[config.mk]
export PLATFORM = asap7
export DESIGN_NAME = fetch_queue
export DESIGN_NICKNAME = d
export VERILOG_FILES = /design/src/rtl/fetch_queue_pkg.sv /design/src/rtl/fq_fifo.sv /design/src/rtl/fetch_queue.sv
export VERILOG_INCLUDE_DIRS = /design/src /design/src/rtl
export SDC_FILE = /design/constraint.sdc
export NUM_CORES = 1
export LEC_CHECK = 0
export ABC_AREA = 1
export BUFFER_PORTS_ARGS = -buffer_cell BUFx2_ASAP7_75t_R
export CAP_MARGIN = 20
export CORE_ASPECT_RATIO = 1.1
export CORE_UTILIZATION = 45
export CORNER = WC
export CTS_CLUSTER_SIZE = 24
export DETAILED_ROUTE_END_ITERATION = 12
export PLACE_DENSITY = 0.74
export SETUP_SLACK_MARGIN = 50.0
export SYNTH_ARGS = -nofsm -noshare
export SYNTH_HDL_FRONTEND = slang
export SYNTH_HIERARCHICAL = 1
export SYNTH_MINIMUM_KEEP_SIZE = 0
export SYNTH_SLANG_ARGS = --single-unit
[constraint.sdc]
# times in ps, capacitances in fF
create_clock -name clk -period 580 [get_ports clk]
set_input_delay 116 -clock clk [delete_from_list [all_inputs] [get_ports clk]]
set_output_delay 116 -clock clk [all_outputs]
set_load 1 [all_outputs]
[src/rtl/fetch_queue_defs.v]
// Shared encodings and defaults for the fetch queue.
// Pure `define file, no logic, no latency.
// Guarded so that multiple inclusion is harmless.
`ifndef FETCH_QUEUE_DEFS_V
`define FETCH_QUEUE_DEFS_V

`define S_FETCH 2'd0
`define S_WAIT  2'd1
`define S_DROP  2'd2

`define RESET_PC_DEFAULT 32'h0000_3000

`define WORD_BYTES 4

`endif

[src/rtl/fetch_queue_pkg.sv]
// Types and constants shared by the fetch queue and its FIFO.
// No logic, no latency.
// No flow control of its own.
package fetch_queue_pkg;

`include "fetch_queue_defs.v"

  typedef enum logic [1:0] {
    ST_FETCH = `S_FETCH,
    ST_WAIT  = `S_WAIT,
    ST_DROP  = `S_DROP
  } fq_state_t;

  localparam int          WORD_BYTES       = `WORD_BYTES;
  localparam logic [31:0] RESET_PC_DEFAULT = `RESET_PC_DEFAULT;

endpackage

[src/rtl/fq_fifo.sv]
// DEPTH-entry FIFO of {pc, inst} pairs with synchronous clear.
// Push visible at the head one cycle later, head is read combinationally.
// Push is dropped when full without a pop; pop when empty has no effect.
module fq_fifo #(
  parameter  int XLEN  = 32,
  parameter  int DEPTH = 4,
  localparam int AW    = $clog2(DEPTH),
  localparam int CW    = AW + 1
) (
  input  logic            clk,
  input  logic            reset,
  input  logic            clear,
  input  logic            push,
  input  logic [XLEN-1:0] push_pc,
  input  logic [XLEN-1:0] push_inst,
  input  logic            pop,
  output logic [CW-1:0]   count,
  output logic [XLEN-1:0] head_data,
  output logic [XLEN-1:0] head_pc
);

  localparam logic [CW-1:0] FULL = CW'(DEPTH);

  logic [2*XLEN-1:0] mem [DEPTH];
  logic [AW-1:0]     wr_ptr;
  logic [AW-1:0]     rd_ptr;
  logic              do_push;
  logic              do_pop;

  assign do_pop  = pop && !clear && (count != '0);
  assign do_push = push && !clear && ((count != FULL) || do_pop);

  assign {head_pc, head_data} = mem[rd_ptr];

  // Pointer and occupancy bookkeeping; clear wins over push and pop.
  always_ff @(posedge clk or negedge reset) begin
    if (!reset) begin
      wr_ptr <= '0;
      rd_ptr <= '0;
      count  <= '0;
    end else if (clear) begin
      wr_ptr <= '0;
      rd_ptr <= '0;
      count  <= '0;
    end else begin
      if (do_push) wr_ptr <= wr_ptr + AW'(1);
      if (do_pop)  rd_ptr <= rd_ptr + AW'(1);
      count <= count + CW'(do_push) - CW'(do_pop);
    end
  end

  // Entry storage; contents need no reset because count gates validity.
  always_ff @(posedge clk) begin
    if (do_push) mem[wr_ptr] <= {push_pc, push_inst};
  end

endmodule

[src/rtl/fetch_queue.sv]
// Instruction-fetch front end: owns the PC, issues word reads, queues {pc, inst} for decode.
// One request outstanding; next request can issue on the edge that accepts a response.
// Issue stalls while the queue has no room for the response; redirect flushes and refetches.
module fetch_queue
  import fetch_queue_pkg::*;
#(
  parameter int              XLEN     = 32,
  parameter int              DEPTH    = 4,
  parameter logic [XLEN-1:0] RESET_PC = XLEN'(RESET_PC_DEFAULT)
) (
  input  logic            clk,
  input  logic            reset,
  output logic            imem_req,
  output logic [XLEN-1:0] imem_addr,
  input  logic            imem_valid,
  input  logic [XLEN-1:0] imem_rdata,
  input  logic            redirect_valid,
  input  logic [XLEN-1:0] redirect_pc,
  output logic            inst_valid,
  input  logic            inst_ready,
  output logic [XLEN-1:0] inst_data,
  output logic [XLEN-1:0] inst_pc
);

  localparam int              CW       = $clog2(DEPTH) + 1;
  localparam logic [CW-1:0]   DEPTH_C  = CW'(DEPTH);
  localparam logic [CW-1:0]   DEPTH_M1 = CW'(DEPTH - 1);
  localparam logic [XLEN-1:0] STEP     = XLEN'(WORD_BYTES);
  localparam logic [XLEN-1:0] LOW_MASK = XLEN'(WORD_BYTES - 1);

  fq_state_t       state;
  logic [XLEN-1:0] fetch_pc;
  logic [XLEN-1:0] req_pc;
  logic [CW-1:0]   count;
  logic            push;
  logic            pop;
  logic            issue;

  assign inst_valid = (count != '0);
  // A redirect both drops the coincident response and blocks the coincident pop.
  assign pop  = inst_valid && inst_ready && !redirect_valid;
  assign push = (state == ST_WAIT) && imem_valid && !redirect_valid;

  // Decide whether a new request goes out on this edge; room accounts for the
  // push and pop happening on the same edge so a response never finds the queue full.
  always_comb begin
    issue = 1'b0;
    case (state)
      ST_FETCH: issue = (count < DEPTH_C);
      ST_WAIT:  issue = imem_valid && ((count < DEPTH_M1) || pop);
      ST_DROP:  issue = imem_valid && (count < DEPTH_C);
      default:  issue = 1'b0;
    endcase
    if (redirect_valid) issue = 1'b0;
  end

  // Fetch FSM, PC and request registers.
  always_ff @(posedge clk or negedge reset) begin
    if (!reset) begin
      state     <= ST_FETCH;
      fetch_pc  <= RESET_PC;
      req_pc    <= '0;
      imem_req  <= 1'b0;
      imem_addr <= '0;
    end else begin
      imem_req <= issue;
      if (issue) begin
        imem_addr <= fetch_pc;
        req_pc    <= fetch_pc;
        fetch_pc  <= fetch_pc + STEP;
      end
      if (redirect_valid) begin
        fetch_pc <= redirect_pc & ~LOW_MASK;
        // A response still in flight must be swallowed; one arriving now is already gone.
        state <= ((state != ST_FETCH) && !imem_valid) ? ST_DROP : ST_FETCH;
      end else begin
        case (state)
          ST_FETCH: if (issue) state <= ST_WAIT;
          ST_WAIT,
          ST_DROP:  if (imem_valid) state <= issue ? ST_WAIT : ST_FETCH;
          default:  state <= ST_FETCH;
        endcase
      end
    end
  end

  fq_fifo #(
    .XLEN  (XLEN),
    .DEPTH (DEPTH)
  ) u_fifo (
    .clk       (clk),
    .reset     (reset),
    .clear     (redirect_valid),
    .push      (push),
    .push_pc   (req_pc),
    .push_inst (imem_rdata),
    .pop       (pop),
    .count     (count),
    .head_data (inst_data),
    .head_pc   (inst_pc)
  );

endmodule

==> results of run 1 <==
## worst min-delay path by stage
stage / start / endpoint / slack, ps / cells past startpoint
after global routing: redirect_pc[18] / fetch_pc[18] / 5 / 3
after CTS: redirect_pc[18] / fetch_pc[18] / 7 / 3
final: redirect_pc[18] / fetch_pc[18] / 12 / 3
after global placement: u_fifo/mem[3][12] / u_fifo/mem[3][12] / 74 / 1
after detailed placement: u_fifo/mem[3][20] / u_fifo/mem[3][20] / 75 / 1
after floorplan: u_fifo/mem[3][29] / u_fifo/mem[3][29] / 73 / 1
## registers in the layout, indices dropped and copies added, names as in the netlist
name,cells
req_pc,30
u_fifo/mem,256
u_fifo/rd_ptr,2
imem_req,1
u_fifo/wr_ptr,2
state,2
fetch_pc,30
u_fifo/count,3
## timing repair
item / 4_1_cts / 5_1_grt
pin swaps: 23 / 32
setup buffers: 12 / 13
endpoints found under the setup margin: 202 / 285
cloned: 14 / 4
resized for setup: 98 / 81
## power breakdown
part           leakage [uW]  switching [uW]  internal, uW
logic                  2.15             276           277
registers             0.998            97.0           733
clock network         0.167             183           215
## through the flow
step / hold WS, ps / setup TNS, ps
after floorplan: 72.5 / 0
after global placement: 74.3 / 0
after detailed placement: 75.2 / 0
after CTS: 7.16 / 0
after global routing: 5.03 / -698
final: 12.0 / 0
## kinds of logic (layout without fill, tap and decap cells)
family,after synthesis,in the layout
flip-flops,326,326
AND/OR/NAND/NOR,512,512
buffers and inverters,198,383
adder cells (fa/ha/maj),1,1
XOR/XNOR,14,14
other,3,80
AO/OA/AOI/OAI,619,619
## metal layers
layer  track usage (%)  up-vias  share of wire [%]
M1                   -     5916                  -
M5                1.69        0                2.4
M6                   0        0                  0
M7                   0        -                  0
M4                1.50      117                6.7
M3                19.2      613                 51
M2                20.8     8294                 40
## cell type report
class,instances,area (sq um),share of cell area [%]
tie,80,3.50,1.32
timing repair buffer,267,28.1,10.6
tap,176,5.13,1.94
sequential,326,101,38.2
timing repair inverter,2,0.146,0.0550
multi-input combinational,1146,115,43.5
clock buffer,28,7.46,2.82
inverter,80,3.83,1.45
clock inverter,6,0.510,0.192
## critical path: cells and delay by family, from the launching register on
kind                   cells  cell delay (ps)
buffers and inverters      4              148
DFF                        1               93
AOI/OAI and AO/OA          2               69
and+or+nand+nor            1               19
## placed cells by master (no fill, tap or decap), types with 18 or more instances in the layout
| cell type | synthesis | routed |
|---|---|---|
| AO21x1 | 298 | 298 |
| BUFx12f | 23 | 23 |
| BUFx16f | 0 | 18 |
| BUFx2 | 55 | 140 |
| BUFx3 | 6 | 59 |
| BUFx6f | 11 | 28 |
| DFFASRHQNx1 | 70 | 70 |
| DFFHQNx1 | 256 | 256 |
| INVx1 | 77 | 70 |
| NAND2x1 | 343 | 336 |
| NAND2x2 | 39 | 46 |
| NOR2x1 | 71 | 71 |
| OA21x2 | 18 | 18 |
| OAI21x1 | 283 | 283 |
| TIEHIx1 | 2 | 70 |
==> results.md, run 1 <==
- # fillers: 2,565
- Cell Rows: 88
- Total track usage: 8.94%
- Post-DP HPWL: 3120 microns
- CTS buffer count: 19
- Core Footprint: 516 sq um
- Vias in the first global route: 14.1k
- Design area: 265 sq um
- Hold WC Path Type: in2reg
- Die Y: 25.9 microns
- Worst-path fanout max: 12
- Least-Margin Pin Slew: 218 ps
- DR vias: 14.9k
- Final min period: 576 ps
- CTS root buffer: BUFx8
- Share of layout cells above drive strength 1: 21.5%
- Seq/Total Area, Yosys: 43.1%
- Critical Path Source Type: register
- Main area contributors after synthesis: DFFHQNx1 (32%), OAI21x1 (14%), NAND2x1 (13%)
- Area growth, synth to finish: 13.0%
- Vias/cell: 7.08
- Clock Path Buffers: 3
- CP endpoint kind: output pin
- Mapped Cells: 1,673
- Clock Skews: 13.2 ps
- RSZ-0062 raised after global routing: true
- GRT overflow: 0
- DIE AREA: 617 sq um
- ANT cells: 0
- Worst path max stage delay: 93 ps
- CTS Sinks: 326
- Ys Warns: 33
- Critical path, cell by cell: BUFx6f > BUFx12f > BUFx6f > AO21x1 > AO21x1 > NAND2x1 > BUFx2
- Max-slew violation count: 0
- Reg-to-reg endpoint: u_fifo/count[2]
- R2R setup slack: 59 ps
- Max Cap Viol: 0
- XOR/XNOR Fraction of Synth Area: 0.957%
- Placed cell areas: 247 sq um
- Util after Layout: 51.4%
- Die W: 23.8 microns
- End point of the critical path: inst_pc[7]
- Port Buffers: 162
- Finished Layout Cells: 2,111
- Fraction of registers with async set or reset after synthesis: 21.5%
- Ys flop type: DFFHQNx1
- Yosys reg bits: 326
- CP Class: reg2out
- Post-synthesis simple-gate area fraction: 20.7%
- Yosys top cell area share: 31.8%
- I/O pins: 167
- Post-synthesis compound-gate area fraction: 27.1%
- Final wirelength: 4670 microns
- Status: completed
- M4 routed WL: 314 microns
- WP data arrival: 460 ps
- Pin count of the biggest net entering global routing: 50
- Main combinational cell family by area after synthesis: compound AO/OA/AOI/OAI gates
- CTS tree: built
- WL/cell: 2.21 microns
- Placed cells: 2,034
- Worst R2R Start: u_fifo/count[2]
- Final worst slack: 3.87 ps
- Worst setup startpoint: u_fifo/rd_ptr[0]
- H-tree Lvls: 1
- Adder-cell share of the synthesized area: 0.0870%
- Antenna Nets Post-Route: 0
- Static leakage: 3.31 uW
- Critical Path RT: 464 ps
- Max Fclk: 1740 MHz
- Setup violators final: 0
- Worst-Skew Late Latency: 129 ps
- Count of different cell masters after synthesis: 34
- DRC Markers: 0
- Syn_area_per_cell: 0.140 sq um
- Most common cell in the synthesized netlist: NAND2x1
- Slowest CP cell: DFFASRHQNx1
- Wl on M2: 1850 microns
- DR pass1 iterations: 4
- Pre-CTS WS: 21.0 ps
- Clk slew on worst S/H paths: 24 ps
- Post-synth top cells: NAND2x1 (343), AO21x1 (298), OAI21x1 (283)
- Post-Syn Area: 235 sq um
- Final Power: 1780 uW
- R2R depth: 13
- Final Wtd Congestion: 0.531
- Final Cycle Share: 99.3%
- Post-layout nets: 1,992
- Hold buffers post-CTS: 0
- Initial DRC count: 298
- M3 Routed Length: 2390 microns
- Top cell type by total area after synthesis: DFFHQNx1
- Starting Density: 45.5%
- Final Hold Violating Endpoints: 0
- Relative slew slack: 32.0%
- Peak VDD IR: 0.00450 V
- Global-route wire length before repair: 7250 microns
- PD cells: 6730 mW/mm^2
Note: power is estimated with default switching activity, not from simulation.
==> inputs of run 2 (changes only) <==
ABC_AREA = default   (was 1)
==> results.md, run 2 <==
- Reg-to-reg endpoint: u_fifo/count[2]
- Total track usage: 10.7%
- Final Wtd Congestion: 0.536
- Worst R2R Start: u_fifo/count[1]
- DRC Markers: 0
- Max-slew violation count: 0
- DR pass1 iterations: 4
- Die Y: 26.3 microns
- Max Cap Viol: 0
- Setup_tns: -394 ps
- Relative slew slack: 11.3%
- Max reg flops: 256
- WP data arrival: 478 ps
- Final min period: 594 ps
- Vias/cell: 7.88
- DR vias: 18.2k
- Top cell type by total area after synthesis: DFFHQNx1
- CTS Sinks: 326
- Part of the power in registers: 45.8%
- Port Buffers: 162
- Post-layout nets: 2,188
- Final Cycle Share: 102%
- Wl on M2: 2240 microns
- Internal power: 1060 uW
- Clock share of power: 28.3%
- Combinational Power Share: 25.9%
- Static leakage: 3.60 uW
- Post-DP HPWL: 3400 microns
- CTS root buffer: BUFx8
- GRT overflow: 0
- Initial DRC count: 326
- H-tree Lvls: 1
- RSZ-0062 raised after global routing: true
- Worst-Skew Late Latency: 129 ps
- Largest Register: u_fifo/mem
- Core Footprint: 528 sq um
- # fillers: 2,632
- Global-route wire length before repair: 8910 microns
- Commonest cells after routing, fill and taps aside: INVx1 (311), DFFHQNx1 (256), AND4x1 (194)
- Final Hold Violating Endpoints: 0
- R2R depth: 11
- Setup violators final: 61
- Count of different cell masters after synthesis: 36
- Top layer reached by signal wires: M5
- Worst setup startpoint: u_fifo/rd_ptr[0]
- Max Fclk: 1680 MHz
- Critical Path RT: 464 ps
- M3 Routed Length: 2910 microns
- Least-Margin Pin Slew: 284 ps
- Share of layout cells above drive strength 1: 32.9%
- Pin count of the biggest net entering global routing: 116
- Psw: 400 uW
- Clk slew on worst S/H paths: 22 ps
- CTS tree: built
- Cell Rows: 89
- Main area contributors after synthesis: DFFHQNx1 (31%), DFFASRHQNx1 (11%), AND4x1 (8.2%)
- End point of the critical path: inst_pc[2]
- Clock Skews: 12.7 ps
- Area growth, synth to finish: 13.1%
- M4 routed WL: 582 microns
- Most common cell in the synthesized netlist: INVx1
- Post-Syn Area: 241 sq um
- PD cells: 5380 mW/mm^2
- Antenna Nets Post-Route: 0
- Status: complete, but fails checks
- Peak VDD IR: 0.00465 V
- Seq/Total Area, Yosys: 42.0%
- Ys flop type: DFFHQNx1
- Yosys top cell area share: 31.0%
- Syn_area_per_cell: 0.124 sq um
- Final worst slack: -13.7 ps
- Post-synth top cells: INVx1 (316), DFFHQNx1 (256), AND4x1 (194)
- ANT cells: 0
- Critical Path Source Type: register
- R2R setup slack: 42 ps
- CP Class: reg2out
- I/O pins: 167
- Biggest regs: u_fifo/mem: 256 flops, fetch_pc: 30 flops, req_pc: 30 flops
- Final Power: 1460 uW
- Starting Density: 45.6%
- Ys Warns: 33
- CTS buffer count: 20
- Mapped Cells: 1,935
- Sw Share: 27.3%
- Yosys reg bits: 326
- Worst-path fanout max: 6
- Final wirelength: 5840 microns
- Hold Path Depth: 2
- Pre-CTS WS: 26.5 ps
- DIE AREA: 632 sq um
- Commonest non-fill, non-tap cell in the layout: INVx1
- Hold WC Path Type: in2reg
- Vias in the first global route: 16.3k
- Clock Path Buffers: 3
- WHS: 7.24 ps
- Fraction of registers with async set or reset after synthesis: 21.5%
- Violated checks: negative setup slack
- CP endpoint kind: output pin
- WL/cell: 2.53 microns
- Die W: 24.1 microns
[run 2: area by class of cell]
class | count | area (sq um) | share of cell area, %
Timing Repair inverter | 1 | 0.0729 | 0.0268
Multi-Input combinational cell | 1091 | 111 | 40.8
Tie cell | 80 | 3.50 | 1.28
Tap cell | 178 | 5.19 | 1.91
Sequential cell | 326 | 101 | 37.2
Clock inverter | 3 | 0.481 | 0.177
Inverter | 316 | 14.0 | 5.14
Clock buffer | 32 | 8.11 | 2.98
Timing Repair Buffer | 282 | 28.8 | 10.6
[run 2: worst min path at each step]
| stage | end | from |
|---|---|---|
| final | state[1] | imem_valid |
| after global routing | state[1] | imem_valid |
| after CTS | state[1] | imem_valid |
| after detailed placement | u_fifo/mem[1][37] | u_fifo/mem[1][37] |
| after global placement | u_fifo/mem[1][37] | u_fifo/mem[1][37] |
| after floorplan | fetch_pc[12] | reset |
[run 2: routing by layer]
metal	GRT usage, %	vias up
M1	-	6906
M6	0	0
M3	22.0	1133
M4	2.21	129
M2	25.9	10000
M7	0	-
M5	1.60	0
[run 2: worst max-delay path, stage by stage (launching register included)]
cell and delay [ps]:
DFFASRHQNx1 100, BUFx6f 42, BUFx6f 29, BUFx12f 28
BUFx12f 28, OA211x2 47, AO21x1 40, BUFx3 31
[run 2: cell families (layout without fill, tap and decap cells)]
family	count (synthesis)	in the layout	share of synthesized area, %
other cells	3	80	0.0545
fa+ha+maj	1	1	0.0848
flops	326	326	42.0
simple gates	504	504	20.2
xor+xnor	5	5	0.333
compound gates	581	581	25.4
buf+inv	515	634	11.9
[run 2: power by group through the flow]
stage	sequential (uW)	clock, uW	combinational (uW)
after global routing	674	431	398
final	670	414	379
after global placement	686	0	362
after detailed placement	687	0	366
after floorplan	683	0	260
after CTS	671	417	379
[run 2: through the flow]
step           util [%]  instances  instance area [sq um]
2_1_floorplan         -       2012                    245
3_3_place_gp       48.2       2230                    255
3_5_place_dp       48.2       2230                    255
4_1_cts            51.3       2300                    271
5_1_grt            51.6       2309                    272
6_report           51.6       2309                    272
[run 2: timing repair]
item	CTS	global route
setup buffers	13	8
gates resized for setup	119	24
hold buffers	0	0
pin swaps	7	13
cloned	22	1
setup endpoints to repair	65	137
==> inputs of run 3 (changes only) <==
==> constraint.sdc (replaced) <==
# times in ps, capacitances in fF
create_clock -name clk -period 580 [get_ports clk]
set_input_delay 58 -clock clk [delete_from_list [all_inputs] [get_ports clk]]
set_output_delay 58 -clock clk [all_outputs]
set_load 1 [all_outputs]
==> results.md, run 3 (same netlist as run 2, synthesis figures left out) <==
- Status: completed
- I/O pins: 167
- H-tree Lvls: 1
- Sequential standard cell area: 101 sq um
- Critical Path RT: 522 ps
- Hold Crit Start: redirect_pc[28]
- Hold WC Path Type: in2reg
- Relative slew slack: 16.5%
- Max-slew violation count: 0
- DRC Markers: 0
- Pre-CTS WS: 26.6 ps
- Area growth, synth to finish: 16.2%
- ANT cells: 0
- Clock share of power: 29.1%
- Post-layout nets: 2,267
- CTS tree: built
- GRT overflow: 0
- Multi-input logic area: 111 sq um
- Starting Density: 45.6%
- Least-Margin Pin Slew: 267 ps
- Vias in the first global route: 16.8k
- M3 Routed Length: 2880 microns
- WP data arrival: 490 ps
- Final Wtd Congestion: 0.535
- Internal power: 1070 uW
- Commonest cells after routing, fill and taps aside: INVx1 (309), DFFHQNx1 (256), BUFx2 (244)
- Combinational Power Share: 25.7%
- Pin count of the biggest net entering global routing: 82
- Clk slew on worst S/H paths: 23 ps
- CTS buffer count: 20
- Critical Path Source Type: register
- Port Buffers: 162
- Sw Share: 27.7%
- R2R setup slack: 36 ps
- Util after Layout: 53.0%
- PD cells: 5310 mW/mm^2
- DR vias: 18.7k
- Worst R2R Start: u_fifo/count[2]
- Total track usage: 10.5%
- Final min period: 548 ps
- Biggest regs: u_fifo/mem: 256 flops, fetch_pc: 30 flops, req_pc: 30 flops
- Peak VDD IR: 0.00429 V
- Static leakage: 3.73 uW
- Post-DP HPWL: 3350 microns
- Die W: 24.1 microns
- Commonest non-fill, non-tap cell in the layout: INVx1
- Final wirelength: 5880 microns
- CTS Sinks: 326
- Core Footprint: 528 sq um
- Psw: 411 uW
- DIE AREA: 632 sq um
- DR pass1 iterations: 4
- Cell Rows: 89
- Antenna Nets Post-Route: 0
- Worst setup startpoint: u_fifo/rd_ptr[0]
- Placed cell areas: 253 sq um
- Design area: 280 sq um
- Initial DRC count: 480
- WL/cell: 2.46 microns
- # fillers: 2,631
- Largest Register: u_fifo/mem
- Final Hold Violating Endpoints: 0
- Die Y: 26.3 microns
- RSZ-0062 raised after global routing: true
- M4 routed WL: 659 microns
- CP Class: reg2out
- Max Fclk: 1820 MHz
- Worst-Skew Late Latency: 130 ps
- Share of layout cells above drive strength 1: 35.9%
- Wl on M2: 2250 microns
- WHS: 4.88 ps
- Final worst slack: 31.7 ps
- CP endpoint kind: output pin
- Final Cycle Share: 94.5%
- CTS root buffer: BUFx8
- Vias/cell: 7.83
- Worst-path fanout max: 10
- Clock Path Buffers: 3
- Max reg flops: 256
- Part of the power in registers: 45.1%
- Setup violators final: 0
- Max Cap Viol: 0
- Clock Skews: 12.4 ps
- Global-route wire length before repair: 8860 microns
==> run 3: changes by cell type in the layout (fill, tap and decap cells not counted), moves of 8 or more <==
cell,before,now
BUFx2,161,244
BUFx6f,36,21
BUFx12f,16,27
BUFx3,56,48
NAND2x1,71,63
NAND2x2,0,8
==> run 3: metal layers <==
metal	vias to the layer above	share of wire (%)	global-route usage (%)
M3	1319	49	21.5
M1	7065	-	-
M6	0	0	0
M7	-	0	0
M2	10200	38	25.8
M4	118	11	2.38
M5	0	1.6	1.47
==> run 3: worst paths after layout <==
path / to / cells past startpoint
max: inst_pc[29] / 7
min: fetch_pc[28] / 5
max reg2reg: u_fifo/mem[2][34] / 11
min reg2reg: req_pc[31] / 1
max in group asynchronous: req_pc[18] / 5
min in group asynchronous: fetch_pc[13] / 5
==> run 3: repair_timing <==
action / 4_1_cts / 5_1_grt
endpoints found under the setup margin: 283 / 283
pin swaps: 5 / 3
setup buffers: 12 / 10
hold buffers: 82 / 3
hold endpoints to repair: 164 / 3
gates cloned: 15 / 12
==> run 3: final cells by class <==
class	instances	area share, %
multi-input cells	1091	39.8
repair buffers	361	12.7
flip-flops and latches	326	36.2
tie cells	80	1.25
inverters	316	5.01
well taps	178	1.85
clock inverters	8	0.344
repair inverters	1	0.0313
clock buffers	28	2.89
==> run 3: power by group through the flow <==
stage	sequential, uW	combinational (uW)	clock (uW)
floorplan	683	260	0
global placement	687	359	0
detailed placement	688	363	0
CTS	672	376	433
global route	675	403	450
finish	671	383	433
==> run 3: worst max-delay path, cell delays in order (launching register included) <==
cell and delay (ps):
DFFASRHQNx1 102, BUFx3 44, BUFx12f 33, BUFx6f 32, BUFx6f 24, OA211x2 47, AO21x1 41, BUFx3 32
==> run 3: metrics by stage <==
step / power [uW] / TNS (ps) / cells
floorplan: 943 / -41.7 / 2012
global route: 1530 / 0 / 2389
finish: 1490 / 0 / 2389
global placement: 1050 / 0 / 2219
CTS: 1480 / 0 / 2364
detailed placement: 1050 / 0 / 2219
